$ cat src/rtl/oam_dma_controller.sv
// OAM DMA engine: a CPU write to the DMA register halts the CPU, then copies
// one 256-byte page of CPU memory into the PPU through the OAMDATA port.
// Reads fall on even CPU cycles and writes on odd ones. One
// alignment cycle is inserted when the halt cycle lands on an even cycle.
module oam_dma_controller #(
  parameter logic [15:0] DMA_REG_ADDR = 16'h4014,
  parameter int          XFER_LEN     = 256
) (
  input  logic        clk,
  input  logic        rst_n,
  input  logic        cpu_cycle_en,
  input  logic [15:0] cpu_addr,
  input  logic        cpu_rw,
  input  logic [7:0]  cpu_wdata,
  input  logic [7:0]  mem_rdata,
  output logic        cpu_halt,
  output logic        dma_active,
  output logic [15:0] mem_addr,
  output logic        mem_read_en,
  output logic        ppu_readWrite,
  output logic        ppu_oamData_EN,
  output logic [7:0]  ppu_data
);

  // The index is 8 bits wide, so the last byte of a transfer is the index wrap.
  localparam logic [7:0] LAST_IDX = 8'(XFER_LEN - 1);

  typedef enum logic [2:0] {
    S_IDLE,
    S_HALT,
    S_ALIGN,
    S_READ,
    S_WRITE
  } state_t;

  state_t      state, state_n;
  logic        parity, parity_n;
  logic [7:0]  page, page_n;
  logic [7:0]  index, index_n;
  logic [7:0]  byte_q, byte_n;

  // Next-cycle output values. They are decoded from the next state so that
  // every output is a flop and changes only at a CPU cycle boundary.
  logic        halt_n;
  logic        rd_n;
  logic        wr_n;
  logic [15:0] addr_n;
  logic [7:0]  data_n;

  // Next-state logic, evaluated as if the current CPU cycle ends now.
  always_comb begin
    state_n  = state;
    parity_n = ~parity;
    page_n   = page;
    index_n  = index;
    byte_n   = byte_q;
    case (state)
      S_IDLE: begin
        if (!cpu_rw && cpu_addr == DMA_REG_ADDR) begin
          page_n  = cpu_wdata;
          index_n = 8'h00;
          state_n = S_HALT;
        end
      end
      // An odd halt cycle means the next cycle is already even, so the read
      // can start at once; otherwise burn one cycle to realign.
      S_HALT:  state_n = parity ? S_READ : S_ALIGN;
      S_ALIGN: state_n = S_READ;
      S_READ: begin
        byte_n  = mem_rdata;
        state_n = S_WRITE;
      end
      S_WRITE: begin
        index_n = index + 8'h01;
        state_n = (index == LAST_IDX) ? S_IDLE : S_READ;
      end
      default: state_n = S_IDLE;
    endcase
  end

  // Output decode for the cycle that starts after this strobe.
  always_comb begin
    halt_n = (state_n != S_IDLE);
    rd_n   = (state_n == S_READ);
    wr_n   = (state_n == S_WRITE);
    addr_n = rd_n ? {page_n, index_n} : 16'h0000;
    data_n = wr_n ? byte_n : 8'h00;
  end

  // State register; everything advances only on the CPU cycle strobe.
  always_ff @(posedge clk or negedge rst_n) begin
    if (!rst_n) begin
      state  <= S_IDLE;
      parity <= 1'b0;
      page   <= 8'h00;
      index  <= 8'h00;
      byte_q <= 8'h00;
    end else if (cpu_cycle_en) begin
      state  <= state_n;
      parity <= parity_n;
      page   <= page_n;
      index  <= index_n;
      byte_q <= byte_n;
    end
  end

  // Registered outputs; reset returns the bus to an idle, non-halting state.
  always_ff @(posedge clk or negedge rst_n) begin
    if (!rst_n) begin
      cpu_halt       <= 1'b0;
      dma_active     <= 1'b0;
      mem_read_en    <= 1'b0;
      mem_addr       <= 16'h0000;
      ppu_readWrite  <= 1'b1;
      ppu_oamData_EN <= 1'b0;
      ppu_data       <= 8'h00;
    end else if (cpu_cycle_en) begin
      cpu_halt       <= halt_n;
      dma_active     <= halt_n;
      mem_read_en    <= rd_n;
      mem_addr       <= addr_n;
      ppu_readWrite  <= ~wr_n;
      ppu_oamData_EN <= wr_n;
      ppu_data       <= data_n;
    end
  end

endmodule

$ cat config.mk
export PLATFORM = ihp-sg13g2
export DESIGN_NAME = oam_dma_controller
export DESIGN_NICKNAME = d
export VERILOG_FILES = /design/src/rtl/oam_dma_controller.sv
export SDC_FILE = /design/constraint.sdc
export NUM_CORES = 1
export LEC_CHECK = 0
export BUFFER_PORTS_ARGS = -buffer_cell sg13g2_buf_2
export CORE_ASPECT_RATIO = 1.25
export CORE_UTILIZATION = 47
export CTS_BUF_LIST = sg13g2_buf_16
export CTS_CLUSTER_DIAMETER = 50
export CTS_CLUSTER_SIZE = 7
export DETAILED_ROUTE_END_ITERATION = 7
export GPL_TIMING_DRIVEN = 0
export PLACE_DENSITY = 0.89
export SLEW_MARGIN = 20
export SYNTH_ARGS = -nofsm -noshare
export SYNTH_HDL_FRONTEND = slang
export SYNTH_SLANG_ARGS = --single-unit
$ cat constraint.sdc
create_clock -name clk -period 1.4 [get_ports clk]
set_clock_uncertainty 0.2 [all_clocks]
set_input_delay 0.28 -clock clk [delete_from_list [all_inputs] [get_ports clk]]
set_output_delay 0.28 -clock clk [all_outputs]
set_load 0.03 [all_outputs]
# After elaboration in Yosys (flattened, before gate mapping)
# Index checks and enable logic that the tools add are counted.
# word_totals
in_bits	36
register_bits	56
output_inout_bits	29
# op_classes
add_sub_neg	1
n_reduce_logical	4
bitwise	2
eq_ne	8
n_mux	11
# ops
op	count
$mux W8	5
$eq A16 B15 Y1 const B	1
$mux W16	1
$pmux W8 S2	1
$pmux W3 S5	1
$eq A3 B2 Y1 const B	3
$add A8 B1 Y8 const B	1
$eq A8 B8 Y1 const B	1
$eq A3 B3 Y1 const B	2
$eq A3 B1 Y1 const B	1
$logic_not A3 Y1	1
$mux W3	1
$reduce_bool A3 Y1	1
$mux W2	1
$not A1 Y1	2
$logic_and A1 B1 Y1	1
$logic_not A1 Y1	1
$mux W1	1

# Longest topological paths before layout
# Gate-level depths: netlist (run 1).
# logic_depth
depth_word	6
mapped_depth	7
depth_no_buf	5

# Worst setup path after synthesis (run 1)
# No wires, ideal clock.
# synth_path
kind	input -> register
from	in cpu_addr[13]
to	reg mem_addr[13]
setup_slack_ps	-126
cell_stages	7
t_arrival_ps	1207
setup_ps	119
required_time_ps	1081
path_cell_list	or4_1 -> nor4_2 -> and4_1 -> buf_8 -> buf_8 -> mux2_1 -> a21o_1
# synth_via
elab_chain_cells	6
# synth_rtl
element	line_no	text
start: declaration	12	input logic [15:0] cpu_addr,
$eq A16 B15 Y1 (*)	59	if (!cpu_rw && cpu_addr == DMA_REG_ADDR) begin
$logic_and A1 B1 Y1 (*)	59	
$mux W3	59	
$pmux W3 S5	57	case (state)
$eq A3 B2 Y1	84	rd_n = (state_n == S_READ);
$mux W16 (*)	86	addr_n = rd_n ? {page_n, index_n} : 16'h0000;
end signal: assignment	121	mem_addr <= addr_n;
end: declaration	18	output logic [15:0] mem_addr,
# Mark *: on every way between the ends. The rest lies on a longest branch, timed or not.
# A chain may end at the register's enable or synchronous reset.

# Final worst setup path (run 1)
# layout_path
from	reg state[2]
to	reg mem_addr[10]
# layout_via
elab_chain_cells	4
# layout_rtl
element	line_no	text
start: declaration	36	state_t state, state_n;
start signal: assignment	99	state <= state_n;
$eq A3 B3 Y1 (tied with other cells)	57	
$pmux W3 S5	57	
$eq A3 B2 Y1	84	
$mux W16 (*)	86	
# Marked as above.

==> results of run 1 <==
critical path, delay by kind of cell, from the launching register on:
family | cells | cell delay, ns
compound gates | 1 | 0.11
buf+inv | 5 | 0.38
flops | 1 | 0.19
mux | 1 | 0.16
simple gates | 2 | 0.33
worst paths after layout:
path,end,cells after the start,start,slack (ns)
setup / recovery,mem_addr[10],9,state[2],-0.09
hold / removal,parity,1,parity,0.08
setup reg to reg,mem_addr[10],9,state[2],-0.09
hold reg to reg,parity,1,parity,0.08
max in group asynchronous,mem_addr[14],4,rst_n,0.12
min in group asynchronous,ppu_readWrite,2,rst_n,0.21
through the flow:
stage / cell area [µm²] / hold WS, ns / worst slack (ns) / utilization (%) / cells
after floorplan: 4180 / 0.0488 / -0.0925 / - / 214
after global placement: 4750 / 0.0583 / -0.215 / 55.7 / 277
after detailed placement: 4890 / 0.0678 / -0.478 / 57.3 / 296
after CTS: 5500 / 0.0745 / -0.121 / 64.5 / 314
after global routing: 5730 / 0.0896 / -0.145 / 67.2 / 329
final: 5730 / 0.0772 / -0.0924 / 67.2 / 329
power breakdown:
part / internal, mW / switching, mW
sequential: 2.22 / 0.141
combinational: 0.489 / 0.616
clock: 0.935 / 0.399
layout by cell type, fill, tap and decap left out, drive strengths merged:
master  Yosys  final
xor2        6      6
o21ai      10     10
a21o       26     26
mux2       17     17
or4         1      1
nor2b      10     10
nand3       3      3
a21oi       4      4
and3        4      4
nand3b      1      1
nor2        5      5
a22oi      11     11
and4        2      2
nor3        9      9
inv        18     19
dfrbpq     47     47
and2        5      5
or2         1      1
nand2b      4      4
nor4        7      7
buf        13    127
nand2       4      4
xnor2       1      1
nand4       5      5
cell families (layout without fill, tap and decap cells):
group	count (synthesis)	after routing	share of synthesized area, %
AO/OA/AOI/OAI	51	51	13.9
flip-flops	47	47	55.4
XOR/XNOR	7	7	2.45
buffers and inverters	31	146	5.85
AND/OR/NAND/NOR	61	61	15.0
multiplexers	17	17	7.42
routing by layer:
layer	vias to the layer above	GRT usage, %	share of wire (%)
Metal1	1032	-	-
Metal5	-	0	0
Metal3	98	9.49	35
Metal2	923	22.7	56
Metal4	0	0.509	8.4
registers in the layout, indices dropped and copies added (netlist names):
register	count
parity	1
mem_addr	16
mem_read_en	1
ppu_readWrite	1
state	3
index	8
dma_active	1
ppu_data	8
page	8
cell type report:
class,instances,area (µm²)
clock buffers,9,408
multi-input cells,136,1640
plain buffers,12,192
fillers,377,2790
repair buffers,106,1070
flip-flops and latches,47,2320
inverters,18,98.0
clock inverters,1,5.44
timing repair:
item                                   CTS  global route
endpoints found under the hold margin    0             0
setup endpoints to repair               34            34
setup buffers                            8            16
gates resized for setup                 22            19
pin swaps                                6            19
==> results.md, run 1 <==
* Cts bufs inserted at 9
* Hold Path Class: flip-flop to flip-flop
* Crit start category: flip-flop
* Pin count of the biggest net entering global routing at 9
* Synth cell types at 30
* Top cell by count, worst path: buf_16
* Hpwl dp at ~6.5 mm
* I/O Buffers at between 60 and 70
* Yosys top cell by area: dfrbpq_1
* Site row count at 27
* RSZ-0062 raised after global routing: yes
* Via density at 6.24
* Critical path, cell by cell: buf_8 -> buf_16 -> nor4_2 -> and4_1 -> buf_8 -> buf_16 -> buf_16 -> mux2_1 -> a21o_1
* Warnings, synthesis at 1
* Syn nets at 250
* Yosys top cell area share at 55.4%
* Slowest cell on the critical path: and4_1
* CTS tree: built
* Worst setup path class: flip-flop to flip-flop
* TritonCTS Sinks at 47
* Grt total ovfl at 0
* Die Wd at around 120 µm
* Initial antenna violation count at 0
* Dominant cell by count in the synthesized netlist: dfrbpq_1
* # H-tree levels at 3
* Ratio of cells with drive above 1 in the final layout at between 30% and 40%
* Final wirelength at between 9 and 10 mm
* Clock slew at reported path FFs at ~0.02 ns
* Clk buf depth at 2
* Metal4 WL post-DR at between 700 and 800 µm
* Worst slew pin tran at between 0.2 and 0.3 ns
* Critical path required time at approximately 1.2 ns
* Metal3 wire len at around 3.3 mm
* Synthesized instance count at approximately 210
* Crit share post-route at 107%
* Clk root buf: buf_16
* Hold Buf Count CTS at 0
* Max Slew Vio Count at 0
* Die H at about 140 µm
* Violated checks: setup timing
* Run status: finished, violations left
* Worst VDD drop at around 7.2 mV
* Peak per-stage delay on the critical path at roughly 0.20 ns
* Metal2 wire length at between 5 and 6 mm
* Placeable core region at 0.00852 mm²
* Global-route wire length before repair at about 14 mm
* Setup TNS at -1.90 ns
* Ant. Diodes at 0
* Worst Path Arrival at around 1.3 ns
* Number of global-route vias before repair at 2040
* Synthesized area at around 0.0042 mm²
* Sequential share of the synthesized area at a little under three fifths
* Final ANT Viol Nets at 0
* Fin worst setup slack at -0.0924 ns
* Final Hold Fails at 0
* Routed len/inst at ~29 µm
* Setup violations, final at 27
* IO Pins at between 60 and 70
* Tap cells at 0
* Total power draw at approximately 4.8 mW
* First-pass DRT Iterations at 4
* PD cells at ~840 mW/mm²
* Yosys reg bits at 47
* Starting Density at about half
* Primary FF master, synth: dfrbpq_1
* # DRC at 0
* DIE AREA at 0.0167 mm²
* CP Capture Type: flip-flop
* Synth area leaders: dfrbpq_1 (55%), a21o_1 (7.9%), mux2_1 (7.4%)
* Post-Synthesis Mean Instance Area at 19.4 µm²
* Achievable frequency at roughly 670 MHz
* RePlAce Congestion at ~0.49
* Final nets at about 370
* Final Critical Period at between 1 and 1.5 ns
* All-layer global routing usage at ~7.8%
* Max-fanout violation count at 0
* Vias at between 2000 and 2500
* Worst-skew pair later-pin latency at 0.16 ns
* Static leakage at ~230 nW
* Post-synth top cells: dfrbpq_1 (47), a21o_1 (26), inv_1 (18)
* Area Growth Syn to Fin at 37.9%
* Max_slew headroom at about 90%
* Drt first-iter violations at roughly 180
* Max Cap Violations at 0
* Max Fanout on Critical Path at 8
No activity file was read; power rests on OpenSTA's default activity.
==> inputs of run 2 (changes only) <==
--- a/config.mk
+++ b/config.mk
@@ -5,15 +5,16 @@
 export SDC_FILE = /design/constraint.sdc
 export NUM_CORES = 1
 export LEC_CHECK = 0
+export ABC_AREA = 1
 export BUFFER_PORTS_ARGS = -buffer_cell sg13g2_buf_2
 export CORE_ASPECT_RATIO = 1.25
-export CORE_UTILIZATION = 47
+export CORE_UTILIZATION = 45
 export CTS_BUF_LIST = sg13g2_buf_16
 export CTS_CLUSTER_DIAMETER = 50
 export CTS_CLUSTER_SIZE = 7
 export DETAILED_ROUTE_END_ITERATION = 7
 export GPL_TIMING_DRIVEN = 0
-export PLACE_DENSITY = 0.89
+export PLACE_DENSITY = 0.86
 export SLEW_MARGIN = 20
 export SYNTH_ARGS = -nofsm -noshare
 export SYNTH_HDL_FRONTEND = slang
==> run 2 against run 1 <==
Effect of this change: the flow now finishes without violations; wire length fell by 6.9%; count of clock-buffer cells in the layout did not move; area after synthesis rose by 1.9%; largest power group unchanged.
==> results.md, run 2 <==
* Ratio of cells with drive above 1 in the final layout at around a third
* Primary FF master, synth: dfrbpq_1
* Placeable core region at between 0.009 and 0.01 mm²
* Warnings, synthesis at 1
* Fin util at 59.5%
* Max reg flops at 16
* Final wirelength at 8.80 mm
* Tap cells at 0
* Synthesized area at approximately 0.0042 mm²
* Die Wd at around 120 µm
* Critical path required time at 1.24 ns
* IO Pins at 65
* Flop pwr share at about half
* Max_slew headroom at 89.9%
* Final nets at about 410
* Via density at roughly 5.7
* Synthesized instance count at between 200 and 300
* Hpwl dp at about 6.7 mm
* Achievable frequency at 745 MHz
* Commonest non-fill, non-tap cell in the layout: buf_2
* Max-fanout violation count at 0
* Run status: finished clean
* RePlAce Congestion at a little under 0.5
* # DRC at 0
* Grt total ovfl at 0
* CP Capture Type: flip-flop
* Hold Buf Count CTS at 0
* Final Critical Period at 1.34 ns
* Switching pwr at between 1 and 1.5 mW
* DIE AREA at between 0.015 and 0.02 mm²
* Worst Path Arrival at between 1 and 1.5 ns
* Synth cell types at 26
* Metal3 wire len at around 3.6 mm
* First-pass DRT Iterations at 4
* TritonCTS Sinks at 47
* Metal4 WL post-DR at a little over 400 µm
* Critical path, cell by cell: nand2_1 -> nor2_2 -> nand3_1 -> nand2_2 -> nand4_1 -> buf_4 -> buf_4 -> nor3_1 -> nor2b_1
* I/O Buffers at 63
* Final Hold Fails at 0
* CP bufs+invs at 2
* Worst-skew pair later-pin latency at roughly 0.16 ns
* Global-route wire length before repair at 13.7 mm
* Yosys top cell area share at between 50% and 60%
* PD cells at roughly 960 mW/mm²
* Site row count at 28
* All-layer global routing usage at about 7%
* Switching part of the total at between 20% and 30%
* Cts bufs inserted at 9
* Clk root buf: buf_16
* Synth area leaders: dfrbpq_1 (54%), nor2_1 (7.9%), nand2_1 (7.2%)
* Internal at about 3.9 mW
* Crit start category: flip-flop
* Routed len/inst at between 20 and 25 µm
* Initial antenna violation count at 0
* Final hold slack at roughly 0.076 ns
* Sequential share of the synthesized area at between 50% and 60%
* Clk buf depth at 2
* Yosys reg bits at 47
* Static leakage at between 200 and 300 nW
* Most frequent cells in the layout: buf_2 (66), nor2_1 (45), dfrbpq_1 (44), nand2_1 (41), buf_1 (27)
* Syn nets at a little over 300
* Top delay family on crit path: simple AND/OR/NAND/NOR gates
* Max Cap Violations at 0
* Dominant cell by count in the synthesized netlist: dfrbpq_1
* Clk pwr share at 25.2%
* # H-tree levels at 3
* Top cell by count, worst path: buf_4
* Drt first-iter violations at 120
* Setup TNS at 0 ns
* CTS tree: built
* Comb power frac at 24.5%
* Ant. Diodes at 0
* Pin count of the biggest net entering global routing at 9
* Hold Path Class: flip-flop to flip-flop
* Yosys top cell by area: dfrbpq_1
* Post-Synthesis Mean Instance Area at around 16 µm²
* Worst setup path class: flip-flop to flip-flop
* Setup violations, final at 0
* Number of global-route vias before repair at around 2200
* Worst VDD drop at around 15 mV
* Worst slew pin tran at about 0.25 ns
* Post-synth top cells: dfrbpq_1 (47), nor2_1 (46), nand2_1 (42)
* Vias at approximately 2100
* Final ANT Viol Nets at 0
* Starting Density at between 40% and 50%
* Largest Register: mem_addr
* Slowest cell on the critical path: dfrbpq_1
* Max Fanout on Critical Path at 8
* Peak per-stage delay on the critical path at ~0.22 ns
* Crit share post-route at 95.8%
* Clock slew at reported path FFs at 0.02 ns
* Max Slew Vio Count at 0
* Die H at between 100 and 150 µm
* Area Growth Syn to Fin at 28.6%
* Metal2 wire length at between 4 and 5 mm
[run 2: changes by cell type in the layout (fill, tap and decap cells not counted), moves of 10 or more]
cell | before | now
nor2_1 | 3 | 45
a21o_1 | 26 | 1
buf_1 | 37 | 27
a22oi_1 | 11 | 1
mux2_1 | 17 | 0
o21ai_1 | 10 | 23
nand2_1 | 3 | 41
[run 2: what timing repair did]
item / in CTS / in global routing
setup buffers: 1 / 4
pin swaps: 1 / 3
gates resized for setup: 3 / 10
cloned: 0 / 0
endpoints found under the setup margin: 17 / 34
[run 2: cell families (layout without fill, tap and decap cells)]
family,count (synthesis),in the layout,synth area share (%)
XOR/XNOR,2,2,0.686
AND/OR/NAND/NOR,151,151,31.5
flip-flops,47,47,54.4
buffers and inverters,39,137,6.22
AO/OA/AOI/OAI,33,33,7.20
[run 2: final timing paths]
check / startpoint / end / slack (ns) / cells past startpoint
max: index[3] / dma_active / 0.06 / 9
min: parity / parity / 0.08 / 1
max reg2reg: index[3] / dma_active / 0.06 / 9
min reg2reg: parity / parity / 0.08 / 1
max in group asynchronous: rst_n / dma_active / 0.41 / 3
min in group asynchronous: rst_n / page[4] / 0.27 / 2
[run 2: cell type report]
class	instances	area, µm²
Clock inverter	1	5.44
Inverter	28	158
Sequential cell	47	2310
Buffer	11	107
Multi-Input combinational cell	186	1670
Timing Repair Buffer	88	784
Clock buffer	9	408
Fill cell	484	3700
[run 2: power by group through the flow]
stage	Combinational (mW)	Clock, mW	Sequential, mW
after floorplan	0.528	0	2.87
final	1.28	1.32	2.63
after global placement	1.19	0	2.62
after CTS	1.28	1.33	2.62
after detailed placement	1.26	0	2.63
after global routing	1.41	1.39	2.67
[run 2: per-stage QoR]
stage          worst slack, ns  cells  cell area, µm²  power (mW)
3_3_place_gp           0.00454    335            4800        3.81
6_report                0.0582    370            5450        5.23
5_1_grt                -0.0169    370            5450        5.46
4_1_cts                0.00400    366            5380        5.23
3_5_place_dp            -0.214    355            4950        3.88
2_1_floorplan            0.199    272            4230        3.39
[run 2: per-layer routing]
metal   GRT usage (%)  up-vias  share of wire, %
Metal2           19.2      950                54
Metal3           10.2       61                41
Metal1              -     1100                 -
Metal5              0        -                 0
Metal4          0.270        0               4.6
==> inputs of run 3 (changes only) <==
--- a/config.mk
+++ b/config.mk
@@ -6,15 +6,15 @@
 export NUM_CORES = 1
 export LEC_CHECK = 0
 export ABC_AREA = 1
-export BUFFER_PORTS_ARGS = -buffer_cell sg13g2_buf_2
 export CORE_ASPECT_RATIO = 1.25
 export CORE_UTILIZATION = 45
 export CTS_BUF_LIST = sg13g2_buf_16
 export CTS_CLUSTER_DIAMETER = 50
 export CTS_CLUSTER_SIZE = 7
 export DETAILED_ROUTE_END_ITERATION = 7
+export DONT_BUFFER_PORTS = 1
 export GPL_TIMING_DRIVEN = 0
-export PLACE_DENSITY = 0.86
+export PLACE_DENSITY = 0.77
 export SLEW_MARGIN = 20
 export SYNTH_ARGS = -nofsm -noshare
 export SYNTH_HDL_FRONTEND = slang
==> run 3 against run 2 <==
Effect of this change: hold slack got worse by 0.057 ns; fmax increased by 1.2%; sequential share of layout area up 5.0 points; sequential cell count unchanged; wire length shrank 7.9%; setup slack improved by 0.016 ns; critical path depth decreased by 2; die area unchanged; sequential power is 12% higher; critical endpoint is now page[5]; highest routed layer unchanged.
==> results.md, run 3 (synthesis results as in run 2) <==
* Run status: finished clean
* Vias at approximately 1800
* Switching part of the total at between 20% and 30%
* Clk buf depth at 2
* Area Growth Syn to Fin at 15.1%
* Post-route insts no fill at 299
* All-layer global routing usage at under 10%
* DP Area at around 0.0043 mm²
* TritonCTS Sinks at 47
* # H-tree levels at 3
* Crit start category: input pin
* CTS tree: built
* Worst-skew pair later-pin latency at 0.16 ns
* Worst-case reg-to-reg path depth at 8
* Starting Density at between 40% and 50%
* Final ANT Viol Nets at 0
* Reg2Reg Setup Slack at ~0.08 ns
* Via density at 6.08
* # DRC at 0
* Slowest cell on the critical path: nor3_2
* Hold Path Class: input pin to asynchronous set/reset pin
* Initial antenna violation count at 0
* Achievable frequency at 754 MHz
* Max_slew headroom at roughly nine tenths
* Max reg flops at 16
* Max Slew Vio Count at 0
* Final wirelength at approximately 8.1 mm
* I/O Buffers at 0
* First-pass DRT Iterations at 4
* DIE AREA at between 0.015 and 0.02 mm²
* Setup violations, final at 0
* Comb power frac at between 10% and 20%
* Final Hold Fails at 0
* Final nets at between 300 and 400
* Static leakage at between 200 and 300 nW
* Grt total ovfl at 0
* Ant. Diodes at 0
* Critical R2R Launch: state[2]
* Most frequent cells in the layout: dfrbpq_1 (44), nor2_1 (42), nand2_1 (41), inv_1 (27), o21ai_1 (23)
* Hpwl dp at 6.03 mm
* Design area at about 0.005 mm²
* Peak per-stage delay on the critical path at 0.17 ns
* Placed instance count at around 280
* Die H at ~140 µm
* Top cell by count, worst path: buf_2
* Die Wd at approximately 120 µm
* Total power draw at around 5.0 mW
* Worst Path Arrival at approximately 1.2 ns
* Worst VDD drop at ~8.6 mV
* Crit share post-route at a little over nine tenths
* Critical path required time at 1.24 ns
* Drt first-iter violations at around 120
* Commonest non-fill, non-tap cell in the layout: dfrbpq_1
* Largest Register: mem_addr
* RSZ-0062 raised after global routing: no
* Clock slew at reported path FFs at roughly 0.020 ns
* Placeable core region at between 0.009 and 0.01 mm²
* Max Cap Violations at 0
* Switching pwr at roughly 1.3 mW
* Tap cells at 0
* IO Pins at 65
* Routed len/inst at 27.1 µm
* Site row count at 28
* Internal at roughly 3.7 mW
* PD cells at around 1000 mW/mm²
* Final Critical Period at 1.33 ns
* Global-route wire length before repair at 12.4 mm
* RePlAce Congestion at between 0.4 and 0.5
* Ratio of cells with drive above 1 in the final layout at between 10% and 20%
* CP Capture Type: flip-flop
* Max-fanout violation count at 0
* Fill cells at 511
* Cts bufs inserted at 9
* Pin count of the biggest net entering global routing at 48
* Critical path, cell by cell: buf_2 -> buf_1 -> inv_1 -> buf_2 -> buf_2 -> nor3_2 -> nor2_2
* Worst slew pin tran at 0.207 ns
* Number of global-route vias before repair at between 1500 and 2000
* Flop pwr share at between 50% and 60%
* Max Fanout on Critical Path at 8
* Clk pwr share at about a quarter
* Clk root buf: buf_16
* Worst setup path class: input pin to flip-flop
* Worst R2R End: page[5]
==> run 3: cell count changes in the layout (fill, tap and decap cells not counted), sizes merged <==
cell | before | now
buf | 108 | 37
==> run 3: stage by stage <==
step,setup slack [ns],hold slack (ns),setup TNS [ns],utilization (%)
detailed placement,-0.235,0.0634,-3.85,47.2
floorplan,0.199,0.0487,0,-
finish,0.0746,0.0188,0,53.3
CTS,0.00296,0.0173,0,52.0
global placement,0.00922,0.0604,0,46.3
global route,0.000353,0.00464,0,53.3
==> run 3: worst max path at each step <==
stage | depth (start not counted) | to | startpoint | slack, ns
3_3_place_gp | 7 | mem_addr[12] | state[2] | 0.009
5_1_grt | 9 | index[7] | state[2] | 0.0004
3_5_place_dp | 8 | index[0] | state[2] | -0.24
2_1_floorplan | 8 | mem_addr[10] | cpu_addr[6] | 0.20
6_report | 7 | page[5] | cpu_cycle_en | 0.07
4_1_cts | 9 | mem_addr[13] | state[2] | 0.003
==> run 3: worst max-delay path: cells and delay by family <==
family | cells | cell delay (ns)
AND/OR/NAND/NOR | 2 | 0.23
buffers and inverters | 5 | 0.65
==> run 3: layout make-up <==
class                   instances  area (µm²)  share of cell area, %
flip-flops and latches         47        2310                   47.4
clock inverters                 1        5.44                  0.112
plain buffers                  11         107                   2.20
multi-input cells             186        1690                   34.7
repair buffers                 17         196                   4.02
clock buffers                   9         408                   8.38
inverters                      28         160                   3.28
==> run 3: power by group through the flow <==
stage	sequential (mW)	clock, mW	combinational, mW
finish	2.95	1.32	0.712
global route	3.01	1.39	0.811
CTS	2.96	1.34	0.689
detailed placement	2.96	0	0.668
global placement	2.95	0	0.621
floorplan	2.87	0	0.528
==> run 3: per-layer routing <==
metal / wire [µm] / track usage [%]
Metal5: 0 / 0
Metal4: 273 / 0
Metal3: 3310 / 9.23
Metal2: 4520 / 18.1
==> run 3: what timing repair did <==
| item | CTS | global route |
|---|---|---|
| pin swaps | 3 | 7 |
| setup buffers | 1 | 5 |
| setup endpoints to repair | 21 | 22 |
| resized for setup | 7 | 14 |
| hold buffers | 0 | 0 |
